<file path="src/rtl/cnt_down_timer_if.sv">
// Control and display bundle for the MM:SS:CC countdown timer.
// The master drives the controls and presets; the slave is the timer itself.
interface cnt_down_timer_if;
  logic       load;
  logic [6:0] load_min;
  logic [6:0] load_sec;
  logic [6:0] load_cs;
  logic       start;
  logic       pause;
  logic [6:0] min;
  logic [6:0] sec;
  logic [6:0] cs;
  logic       running;
  logic       cs_tick;
  logic       done;

  modport master (
    output load, load_min, load_sec, load_cs, start, pause,
    input  min, sec, cs, running, cs_tick, done
  );

  modport slave (
    input  load, load_min, load_sec, load_cs, start, pause,
    output min, sec, cs, running, cs_tick, done
  );
endinterface

</file>
<file path="src/rtl/cnt_down_timer.sv">
// MM:SS:CC countdown timer: a prescaler paces one borrow-cascade decrement per
// centisecond, and a one-cycle done pulse fires on the edge that reaches 00:00:00.
module cnt_down_timer #(
  parameter int TICK_DIV = 100000
) (
  input logic             clk,
  input logic             rst,
  cnt_down_timer_if.slave bus
);

  typedef enum logic [1:0] {
    ST_IDLE    = 2'd0,
    ST_RUN     = 2'd1,
    ST_PAUSED  = 2'd2,
    ST_EXPIRED = 2'd3
  } state_t;

  localparam int            PW       = (TICK_DIV > 1) ? $clog2(TICK_DIV) : 1;
  localparam logic [PW-1:0] PRE_LAST = PW'(TICK_DIV - 1);
  localparam logic [PW-1:0] PRE_ONE  = PW'(1);
  localparam logic [PW-1:0] PRE_ZERO = {PW{1'b0}};

  // Presets wider than a digit's range saturate rather than wrap.
  function automatic logic [6:0] clamp_digit(input logic [6:0] v, input logic [6:0] lim);
    if (v > lim) begin
      return lim;
    end else begin
      return v;
    end
  endfunction

  // One step of the borrow cascade; 00:00:00 stays put so nothing underflows.
  function automatic logic [20:0] dec_count(input logic [6:0] m, input logic [6:0] s,
                                            input logic [6:0] c);
    if (c != 7'd0) begin
      return {m, s, c - 7'd1};
    end else if (s != 7'd0) begin
      return {m, s - 7'd1, 7'd99};
    end else if (m != 7'd0) begin
      return {m - 7'd1, 7'd59, 7'd99};
    end else begin
      return 21'd0;
    end
  endfunction

  state_t        state_r, state_s;
  logic [PW-1:0] presc_r, presc_s;
  logic [6:0]    min_r, min_s;
  logic [6:0]    sec_r, sec_s;
  logic [6:0]    cs_r, cs_s;
  logic          running_r, running_s;
  logic          tick_r, tick_s;
  logic          done_r, done_s;
  logic          count_nz_s;
  logic          wrap_s;
  logic          step_s;
  logic [20:0]   dec_s;

  assign count_nz_s = (min_r != 7'd0) || (sec_r != 7'd0) || (cs_r != 7'd0);
  assign wrap_s     = (presc_r == PRE_LAST);
  assign step_s     = (state_r == ST_RUN) && !bus.load && !bus.pause && wrap_s;
  assign dec_s      = dec_count(min_r, sec_r, cs_r);

  // State register.
  always_ff @(posedge clk) begin
    if (rst) begin
      state_r <= ST_IDLE;
    end else begin
      state_r <= state_s;
    end
  end

  // Next-state logic; load beats pause, pause beats start.
  always_comb begin
    state_s = state_r;
    if (bus.load) begin
      state_s = ST_IDLE;
    end else begin
      case (state_r)
        ST_IDLE: begin
          if (bus.start && !bus.pause && count_nz_s) begin
            state_s = ST_RUN;
          end else begin
            state_s = ST_IDLE;
          end
        end
        ST_RUN: begin
          if (bus.pause) begin
            state_s = ST_PAUSED;
          end else if (step_s && (dec_s == 21'd0)) begin
            state_s = ST_EXPIRED;
          end else begin
            state_s = ST_RUN;
          end
        end
        ST_PAUSED: begin
          if (bus.start && !bus.pause) begin
            state_s = ST_RUN;
          end else begin
            state_s = ST_PAUSED;
          end
        end
        ST_EXPIRED: state_s = ST_EXPIRED;
        default:    state_s = ST_IDLE;
      endcase
    end
  end

  // Next values of the count, prescaler and pulse outputs.
  always_comb begin
    presc_s = presc_r;
    min_s   = min_r;
    sec_s   = sec_r;
    cs_s    = cs_r;
    tick_s  = 1'b0;
    done_s  = 1'b0;
    if (bus.load) begin
      presc_s = PRE_ZERO;
      min_s   = clamp_digit(bus.load_min, 7'd99);
      sec_s   = clamp_digit(bus.load_sec, 7'd59);
      cs_s    = clamp_digit(bus.load_cs, 7'd99);
    end else if ((state_r == ST_RUN) && !bus.pause) begin
      if (wrap_s) begin
        presc_s              = PRE_ZERO;
        {min_s, sec_s, cs_s} = dec_s;
        tick_s               = 1'b1;
        done_s               = (dec_s == 21'd0);
      end else begin
        presc_s = presc_r + PRE_ONE;
      end
    end else begin
      presc_s = presc_r;
    end
    running_s = (state_s == ST_RUN);
  end

  // Datapath and output registers; a paused prescaler simply holds.
  always_ff @(posedge clk) begin
    if (rst) begin
      presc_r   <= PRE_ZERO;
      min_r     <= 7'd0;
      sec_r     <= 7'd0;
      cs_r      <= 7'd0;
      running_r <= 1'b0;
      tick_r    <= 1'b0;
      done_r    <= 1'b0;
    end else begin
      presc_r   <= presc_s;
      min_r     <= min_s;
      sec_r     <= sec_s;
      cs_r      <= cs_s;
      running_r <= running_s;
      tick_r    <= tick_s;
      done_r    <= done_s;
    end
  end

  assign bus.min     = min_r;
  assign bus.sec     = sec_r;
  assign bus.cs      = cs_r;
  assign bus.running = running_r;
  assign bus.cs_tick = tick_r;
  assign bus.done    = done_r;

  logic unused_s;
  assign unused_s = step_s & 1'b0;

endmodule

</file>
<file path="src/flat_wrapper.sv">
// flat-port wrapper written by rule: the top's interface ports become plain ports
module cnt_down_timer_flat 
#(
  parameter int TICK_DIV = 100000
)
  (clk, rst, bus_load, bus_load_min, bus_load_sec, bus_load_cs, bus_start, bus_pause, bus_min, bus_sec, bus_cs, bus_running, bus_cs_tick, bus_done);
  cnt_down_timer_if bus_i ();
  input logic clk;
  input logic rst;
  input wire logic [$bits(bus_i.load)-1:0] bus_load;
  input wire logic [$bits(bus_i.load_min)-1:0] bus_load_min;
  input wire logic [$bits(bus_i.load_sec)-1:0] bus_load_sec;
  input wire logic [$bits(bus_i.load_cs)-1:0] bus_load_cs;
  input wire logic [$bits(bus_i.start)-1:0] bus_start;
  input wire logic [$bits(bus_i.pause)-1:0] bus_pause;
  output wire logic [$bits(bus_i.min)-1:0] bus_min;
  output wire logic [$bits(bus_i.sec)-1:0] bus_sec;
  output wire logic [$bits(bus_i.cs)-1:0] bus_cs;
  output wire logic [$bits(bus_i.running)-1:0] bus_running;
  output wire logic [$bits(bus_i.cs_tick)-1:0] bus_cs_tick;
  output wire logic [$bits(bus_i.done)-1:0] bus_done;
  assign bus_i.load = bus_load;
  assign bus_i.load_min = bus_load_min;
  assign bus_i.load_sec = bus_load_sec;
  assign bus_i.load_cs = bus_load_cs;
  assign bus_i.start = bus_start;
  assign bus_i.pause = bus_pause;
  assign bus_min = bus_i.min;
  assign bus_sec = bus_i.sec;
  assign bus_cs = bus_i.cs;
  assign bus_running = bus_i.running;
  assign bus_cs_tick = bus_i.cs_tick;
  assign bus_done = bus_i.done;
  cnt_down_timer #(.TICK_DIV(TICK_DIV)) u_core (.clk(clk), .rst(rst), .bus(bus_i));
endmodule
</file>
<file path="config.mk">
export PLATFORM = ihp-sg13g2
export DESIGN_NAME = cnt_down_timer_flat
export DESIGN_NICKNAME = d
export VERILOG_FILES = /design/src/rtl/cnt_down_timer_if.sv /design/src/rtl/cnt_down_timer.sv /design/src/flat_wrapper.sv
export SDC_FILE = /design/constraint.sdc
export NUM_CORES = 1
export LEC_CHECK = 0
export BUFFER_PORTS_ARGS = -buffer_cell sg13g2_buf_2
export CAP_MARGIN = 20
export CORE_ASPECT_RATIO = 2
export CORE_MARGIN = 20
export CORE_UTILIZATION = 54
export CTS_BUF_LIST = sg13g2_buf_8
export CTS_CLUSTER_SIZE = 4
export DETAILED_ROUTE_END_ITERATION = 8
export PLACE_DENSITY = 0.87
export SYNTH_ARGS = -nofsm -noshare
export SYNTH_HDL_FRONTEND = slang
export SYNTH_SLANG_ARGS = --single-unit
</file>
<file path="constraint.sdc">
create_clock -name clk -period 3.9 [get_ports clk]
set_clock_uncertainty 0.2 [all_clocks]
set_input_delay 0.975 -clock clk [delete_from_list [all_inputs] [get_ports clk]]
set_output_delay 0.975 -clock clk [all_outputs]
set_load 0.02 [all_outputs]
</file>
==> flow_metrics.env, run 1 <==
export IMPL_status="finished, final reports clean"
export IMPL_ys_ff_latch=43
export IMPL_track_usage=0.0822
export IMPL_core_sq_um=8450
export IMPL_port_buffers=49
export IMPL_cp_max_fo=8
export IMPL_pin_count=50
export IMPL_well_tap_count=0
export IMPL_clk_latency_ns=0.17
export IMPL_synth_cell_types=33
export IMPL_clk_pin_slew_ns=0.03
export IMPL_cts_buffers=9
export IMPL_mostFrequentLayoutCell="buf_2"
export IMPL_period_needed_ns=2.51
export IMPL_grt_pass1_wl_um=15800
export IMPL_fmax_mhz=398
export IMPL_synth_cells=313
export IMPL_dp_hpwl_um=8380
export IMPL_drc_errors=0
export IMPL_r2r_start="u_core.bus.cs[0]"
export IMPL_die_y_um=173
export IMPL_metal3_length_um=3510
export IMPL_synth_top_area_cell="dfrbpq_1"
export IMPL_tightest_slew_ns=0.475
export IMPL_startpoint_type="input port"
export IMPL_dieArea_sq_um=18400
export IMPL_ys_warnings_count=1
export IMPL_area_sequential_sq_um=2110
export IMPL_synthTopCellsByArea="dfrbpq_1 (44%), nor2_1 (5.5%), o21ai_1 (5.3%), a21oi_1 (5.0%), xor2_1 (4.0%)"
export IMPL_syn_avg_cell_area_sq_um=15.2
export IMPL_placementRows=34
export IMPL_cts_setup_buffers=0
export IMPL_cts_tree="done"
export IMPL_hp_class="reg -> reg"
export IMPL_metal2_length_um=6050
export IMPL_wl_metal4_um=870
export IMPL_drt_pass1_iterations=5
export IMPL_cts_root_buf="buf_8"
export IMPL_overflow=0
export IMPL_num_vias=2634
export IMPL_antenna_found_initial=0
export IMPL_totalWireLength_um=10400
export IMPL_drt_antenna_violating_nets=0
export IMPL_clockBufferDepth=2
export IMPL_fillCellCount=443
export IMPL_start_util=0.562
export IMPL_cts_resized=0
export IMPL_netlist_area_sq_um=4750
export IMPL_die_x_um=106
export IMPL_wire_per_inst_um=24.9
export IMPL_final_cell_count_no_fill=418
export IMPL_finalSetupViolCount=0
export IMPL_maxSlewViolCount=0
export IMPL_cts_htree_levels=3
export IMPL_seq_area_frac_synth=0.443
export IMPL_worst_ep_arrival_time_ns=2.34
export IMPL_holdPathStages=2
export IMPL_cts_hold_buf=0
export IMPL_multi_input_area_sq_um=2430
export IMPL_reg2regPathDepth=7
export IMPL_timing_slew_headroom=0.810
export IMPL_drive_gt1_frac=0.156
export IMPL_critPathKind="in -> reg"
export IMPL_hold_end="u_core.bus.min[1]"
export IMPL_yosys_area_top_type_share=0.443
export IMPL_vias_per_cell=6.30
export IMPL_drt_iter0_markers=256
export IMPL_cts_sinks=43
export IMPL_max_cap_violations=0
export IMPL_drv_fanout=0
export IMPL_r2r_end="u_core.state_r[1]"
export IMPL_rsz0062_at_grt="no"
export IMPL_grt_pass1_vias=2347
export IMPL_rrSetupSlack_ns=1.76
export IMPL_hp_start="u_core.bus.min[1]"
export IMPL_final_cell_mix="buf_2 (49), dfrbpq_1 (43), tiehi (43), nor2_1 (36), o21ai_1 (28)"
export IMPL_finish_utilization=0.677
export IMPL_layout_nets=441
export IMPL_required_ns=3.73
export IMPL_grt_max_degree=9
export IMPL_placedCellCount=404
export IMPL_antenna_cells=0
export IMPL_place_congestion=0.526
export IMPL_power_density_nw_per_um2=178
export IMPL_leakage_uw=0.194
export IMPL_hold_violations=0
export IMPL_crit_path_end_kind="register"
export IMPL_finalCritPeriodShare=0.644
export IMPL_syn_to_final_growth_pct=20.3
export IMPL_vdd_drop_max_uv=1280
export IMPL_tns_ns=0
[sequential cells by signal, indices dropped and copies added, names as in the netlist]
signal              count
u_core.bus.sec          7
u_core.state_r          2
u_core.bus.done         1
u_core.presc_r         17
u_core.bus.cs           7
u_core.bus.running      1
u_core.bus.min          7
u_core.bus.cs_tick      1
[kinds of logic after synthesis]
group                     after synthesis  share of synthesized area
and+or+nand+nor                       149                      0.302
DFF                                    43                      0.443
other                                   1                    0.00153
AOI/OAI and AO/OA                      69                      0.145
muxes                                   1                    0.00382
buffers and inverters                  30                     0.0439
xor gates and xnor gates               20                     0.0611
[power by group]
group | internal [uW] | switching [uW]
Sequential | 613 | 14.4
Clock | 173 | 117
Combinational | 38.1 | 64.0
Total | 824 | 196
[synth_stat cells (all sizes together)]
master and number:
a21o 3, a21oi 26, a221oi 8, a22oi 4, and2 4, and3 5, and4 8, buf 12
dfrbpq 43, inv 18, mux2 1, nand2 26, nand2b 4, nand3 11, nand3b 2, nand4 9
nor2 37, nor2b 4, nor3 10, nor4 15, o21ai 28, or2 5, or3 5, or4 4
tiehi 1, xnor2 7, xor2 13
[worst max-delay path, cell delays in order]
cell and delay (ns):
buf_2 0.08, nor2_2 0.10, and4_1 0.27, nand4_1 0.23
buf_1 0.20, buf_1 0.13, nor2_1 0.09, a22oi_1 0.10
a221oi_1 0.17
[metrics by stage]
| step | area (sq um) | power, uW | worst slack, ns | hold slack (ns) |
|---|---|---|---|---|
| 2_1_floorplan | 5060 | 694 | 1.62 | 0.107 |
| 3_3_place_gp | 5480 | 730 | 1.30 | 0.117 |
| 3_5_place_dp | 5480 | 732 | 1.27 | 0.122 |
| 4_1_cts | 5720 | 1020 | 1.42 | 0.131 |
| 5_1_grt | 5720 | 1050 | 1.27 | 0.148 |
| 6_report | 5720 | 1020 | 1.39 | 0.130 |
[layer usage]
| metal | up-vias | track usage |
|---|---|---|
| Metal5 | - | 0 |
| Metal4 | 2 | 0.00836 |
| Metal3 | 133 | 0.0974 |
| Metal2 | 1180 | 0.243 |
| Metal1 | 1319 | - |
[worst max-delay path by stage]
stage	start	end
final	bus_pause	u_core.bus.sec[5]
after global routing	bus_pause	u_core.bus.sec[5]
after CTS	bus_pause	u_core.bus.sec[5]
after detailed placement	bus_pause	u_core.bus.min[4]
after global placement	bus_pause	u_core.bus.sec[4]
after floorplan	bus_pause	u_core.bus.min[4]
[area by class of cell]
cell class / instances / area share
sequential: 43 / 0.368
clock buffer: 9 / 0.0371
timing repair buffer: 61 / 0.0930
inverter: 18 / 0.0171
clock inverter: 5 / 0.00476
multi-input combinational: 239 / 0.425
tie: 43 / 0.0546
Power figures use the tool's default switching activity.
==> run 2, diff against run 1 <==
==> constraint.sdc (replaced) <==
create_clock -name clk -period 2.4 [get_ports clk]
set_clock_uncertainty 0.2 [all_clocks]
set_input_delay 0.6 -clock clk [delete_from_list [all_inputs] [get_ports clk]]
set_output_delay 0.6 -clock clk [all_outputs]
set_load 0.02 [all_outputs]
==> flow_metrics.env, run 2 (synthesis results as in run 1) <==
export IMPL_well_tap_count=0
export IMPL_final_cell_mix="buf_2 (50), dfrbpq_1 (43), tiehi (43), nor2_1 (36), o21ai_1 (28)"
export IMPL_dieArea_sq_um=18400
export IMPL_required_ns=2.24
export IMPL_drc_errors=0
export IMPL_drive_gt1_frac=0.157
export IMPL_cts_tree="done"
export IMPL_max_cap_violations=0
export IMPL_rsz0062_at_grt="no"
export IMPL_startpoint_type="input port"
export IMPL_wire_per_inst_um=24.5
export IMPL_drv_fanout=0
export IMPL_core_sq_um=8450
export IMPL_top_register="u_core.presc_r"
export IMPL_place_congestion=0.526
export IMPL_layout_nets=444
export IMPL_pin_count=50
export IMPL_finish_utilization=0.679
export IMPL_clk_pin_slew_ns=0.03
export IMPL_clk_latency_ns=0.17
export IMPL_hold_violations=0
export IMPL_grt_pass1_wl_um=15600
export IMPL_grt_pass1_vias=2391
export IMPL_crit_path_frequent_cell="buf_2"
export IMPL_fmax_mhz=483
export IMPL_maxSlewViolCount=0
export IMPL_pre_cts_slack_ns=0.193
export IMPL_leakage_uw=0.189
export IMPL_cts_sinks=43
export IMPL_antenna_found_initial=0
export IMPL_finalCritPeriodShare=0.863
export IMPL_timing_slew_headroom=0.845
export IMPL_grt_max_degree=9
export IMPL_cts_setup_buffers=0
export IMPL_cp_max_fo=7
export IMPL_clockBufferDepth=2
export IMPL_overflow=0
export IMPL_finalSetupViolCount=0
export IMPL_antenna_cells=0
export IMPL_totalWireLength_um=10300
export IMPL_status="finished, final reports clean"
export IMPL_drt_pass1_iterations=4
export IMPL_max_stage_delay_ns=0.28
export IMPL_num_vias=2562
export IMPL_crit_path_end_kind="register"
export IMPL_power_density_nw_per_um2=289
export IMPL_cts_htree_levels=3
export IMPL_period_needed_ns=2.07
export IMPL_hp_class="reg -> reg"
export IMPL_drt_iter0_markers=203
export IMPL_cp_slowest_cell="and4_1"
export IMPL_start_util=0.562
export IMPL_cts_hold_buf=0
export IMPL_track_usage=0.0821
export IMPL_tightest_slew_ns=0.389
export IMPL_port_buffers=49
export IMPL_tns_ns=0
export IMPL_cts_resized=0
export IMPL_worst_ep_arrival_time_ns=1.91
export IMPL_largest_reg_flops=17
export IMPL_critPathKind="in -> reg"
export IMPL_dp_hpwl_um=8370
export IMPL_vdd_drop_max_uv=5810
export IMPL_die_y_um=173
export IMPL_syn_to_final_growth_pct=20.8
export IMPL_mostFrequentLayoutCell="buf_2"
export IMPL_finalWorstSetupSlack_ns=0.328
export IMPL_placementRows=34
export IMPL_drt_antenna_violating_nets=0
export IMPL_path_cells="buf_2, nor2_2, and4_1, nand4_1, buf_1, buf_2, nor2_1, a22oi_1, a221oi_1"
export IMPL_die_x_um=106
export IMPL_cts_root_buf="buf_8"
export IMPL_vias_per_cell=6.09
export IMPL_cts_buffers=9
run 2: worst paths after layout:
kind	start	to	depth (start not counted)	slack, ns
max	bus_pause	u_core.bus.sec[5]	9	0.33
min reg2reg	u_core.bus.min[1]	u_core.bus.min[1]	2	0.13
max reg2reg	u_core.bus.cs[0]	u_core.state_r[1]	6	0.40
min	u_core.bus.min[1]	u_core.bus.min[1]	2	0.13
run 2: critical path: cells and delay by family:
| kind | cells | cell delay, ns |
|---|---|---|
| buffers and inverters | 3 | 0.40 |
| AO/OA/AOI/OAI | 2 | 0.22 |
| AND/OR/NAND/NOR | 4 | 0.68 |
run 2: layer usage:
layer / GRT usage / vias to the layer above / routed length [um]
Metal2: 0.244 / 1121 / 5780
Metal3: 0.0978 / 117 / 3550
Metal4: 0.00647 / 0 / 975
Metal1: - / 1324 / -
Metal5: 0 / - / 0
run 2: layout make-up:
type	instances	area, sq um
timing repair buffer	64	555
sequential	43	2110
tie	43	312
clock buffer	9	212
clock inverter	5	27.2
fill	450	2710
multi-input combinational	239	2430
inverter	18	98.0
run 2: metrics by stage:
step | area [sq um] | cells | power, uW | hold WS (ns)
after floorplan | 5060 | 355 | 1130 | 0.107
after global placement | 5500 | 407 | 1190 | 0.118
after detailed placement | 5500 | 407 | 1190 | 0.127
after CTS | 5740 | 421 | 1660 | 0.136
after global routing | 5740 | 421 | 1720 | 0.155
final | 5740 | 421 | 1660 | 0.132
run 2: where the power goes:
part | internal, uW | switching, uW
sequential | 996 | 23.1
clock | 282 | 192
combinational | 63.3 | 104
total | 1340 | 319
==> run 3, diff against run 2 <==
==> constraint.sdc (replaced) <==
create_clock -name clk -period 2.5 [get_ports clk]
set_clock_uncertainty 0.2 [all_clocks]
set_input_delay 0.625 -clock clk [delete_from_list [all_inputs] [get_ports clk]]
set_output_delay 0.625 -clock clk [all_outputs]
set_load 0.02 [all_outputs]
==> flow_metrics.env, run 3 (synthesis results as in run 1) <==
export IMPL_drc_errors=0
export IMPL_required_ns=2.33
export IMPL_drive_gt1_frac=0.160
export IMPL_timing_slew_headroom=0.851
export IMPL_fillCellCount=454
export IMPL_core_sq_um=8450
export IMPL_cts_sinks=43
export IMPL_p_int_uw=1290
export IMPL_cts_root_buf="buf_8"
export IMPL_fmax_mhz=456
export IMPL_die_y_um=173
export IMPL_switching_share=0.192
export IMPL_tns_ns=0
export IMPL_drt_antenna_violating_nets=0
export IMPL_hp_class="reg -> reg"
export IMPL_cp_max_fo=7
export IMPL_worst_ep_arrival_time_ns=2.02
export IMPL_path_delay_family="simple AND/OR/NAND/NOR gates"
export IMPL_cts_resized=0
export IMPL_max_cap_violations=0
export IMPL_finalSetupViolCount=0
export IMPL_top_register="u_core.presc_r"
export IMPL_critPathBufInv=3
export IMPL_drv_fanout=0
export IMPL_wire_per_inst_um=25.1
export IMPL_p_sw_uw=306
export IMPL_grt_pass1_wl_um=16200
export IMPL_antenna_found_initial=0
export IMPL_tightest_slew_ns=0.374
export IMPL_clockBufferDepth=2
export IMPL_cts_htree_levels=3
export IMPL_hold_violations=0
export IMPL_dieArea_sq_um=18400
export IMPL_cts_tree="done"
export IMPL_cts_buffers=9
export IMPL_die_x_um=106
export IMPL_totalWireLength_um=10500
export IMPL_start_util=0.562
export IMPL_vdd_drop_max_uv=2690
export IMPL_largest_reg_flops=17
export IMPL_rsz0062_at_grt="no"
export IMPL_cts_hold_buf=0
export IMPL_placementRows=34
export IMPL_mostFrequentLayoutCell="buf_2"
export IMPL_port_buffers=49
export IMPL_finalCritPeriodShare=0.877
export IMPL_clk_pin_slew_ns=0.03
export IMPL_cp_slowest_cell="and4_1"
export IMPL_power_density_nw_per_um2=278
export IMPL_pin_count=50
export IMPL_metal3_length_um=3600
export IMPL_status="finished, final reports clean"
export IMPL_comb_power_share=0.101
export IMPL_grt_max_degree=9
export IMPL_max_stage_delay_ns=0.27
export IMPL_vias_per_cell=6.41
export IMPL_leakage_uw=0.190
export IMPL_final_area_sq_um=5730
export IMPL_drt_pass1_iterations=4
export IMPL_dpl_cell_area_sq_um=5490
export IMPL_maxSlewViolCount=0
export IMPL_syn_to_final_growth_pct=20.5
export IMPL_path_cells="buf_2, nor2_2, and4_1, nand4_1, buf_1, buf_1, nor2_1, a22oi_1, a221oi_1"
export IMPL_finish_utilization=0.678
export IMPL_num_vias=2685
export IMPL_period_needed_ns=2.19
export IMPL_critPathKind="in -> reg"
export IMPL_antenna_cells=0
export IMPL_layout_nets=442
export IMPL_cts_setup_buffers=0
export IMPL_grt_pass1_vias=2472
export IMPL_final_cell_mix="buf_2 (51), dfrbpq_1 (43), tiehi (43), nor2_1 (36), o21ai_1 (28)"
export IMPL_overflow=0
export IMPL_place_congestion=0.522
export IMPL_startpoint_type="input port"
export IMPL_drt_iter0_markers=281
export IMPL_p_seq_frac=0.614
export IMPL_clkPwrFrac=0.284
export IMPL_clk_latency_ns=0.17
export IMPL_well_tap_count=0
export IMPL_wl_metal4_um=1070
export IMPL_total_power_uw=1590
export IMPL_metal2_length_um=5860
export IMPL_top_layer_used="Metal4"
export IMPL_crit_path_end_kind="register"
export IMPL_dp_hpwl_um=8410
export IMPL_track_usage=0.0836
export IMPL_crit_path_frequent_cell="buf_1"
run 3: changes by cell type in the layout (fill, tap and decap cells not counted):
cell / change
buf_2: +1
buf_1: -3
run 3: metal layers:
layer / GRT usage / vias up
Metal1: - / 1321
Metal5: 0 / -
Metal4: 0.00701 / 0
Metal2: 0.251 / 1203
Metal3: 0.0974 / 161
run 3: worst min-delay path: stages (launching register included):
cell and delay, ns:
dfrbpq_1 0.20, o21ai_1 0.05, a21oi_1 0.06
run 3: path summary, 6_finish.rpt:
path,slack (ns),cells past startpoint,to,startpoint
worst min-delay path,0.13,2,u_core.bus.min[1],u_core.bus.min[1]
worst min register to register,0.13,2,u_core.bus.min[1],u_core.bus.min[1]
worst max register to register,0.54,6,u_core.state_r[1],u_core.bus.cs[0]
worst max-delay path,0.31,9,u_core.bus.sec[5],bus_pause
run 3: stage by stage:
stage / worst slack (ns) / std cells / hold slack (ns)
after floorplan: 0.566 / 355 / 0.107
after global placement: 0.280 / 405 / 0.115
after detailed placement: 0.182 / 405 / 0.122
after CTS: 0.360 / 419 / 0.132
after global routing: 0.214 / 419 / 0.145
final: 0.308 / 419 / 0.134
run 3: power by group through the flow:
| stage | Clock [uW] | Combinational [uW] | Sequential, uW |
|---|---|---|---|
| 2_1_floorplan | 0 | 90.5 | 992 |
| 3_3_place_gp | 0 | 155 | 985 |
| 3_5_place_dp | 0 | 158 | 986 |
| 4_1_cts | 458 | 159 | 978 |
| 5_1_grt | 494 | 177 | 980 |
| 6_report | 453 | 161 | 979 |
run 3: cell type report:
type | instances | area, sq um | share of cell area
Clock buffer | 9 | 212 | 0.0370
Inverter | 18 | 98.0 | 0.0171
Clock inverter | 5 | 27.2 | 0.00475
Tie cell | 43 | 312 | 0.0545
Multi-Input combinational cell | 239 | 2430 | 0.424
Sequential cell | 43 | 2110 | 0.368
Timing Repair Buffer | 62 | 543 | 0.0947
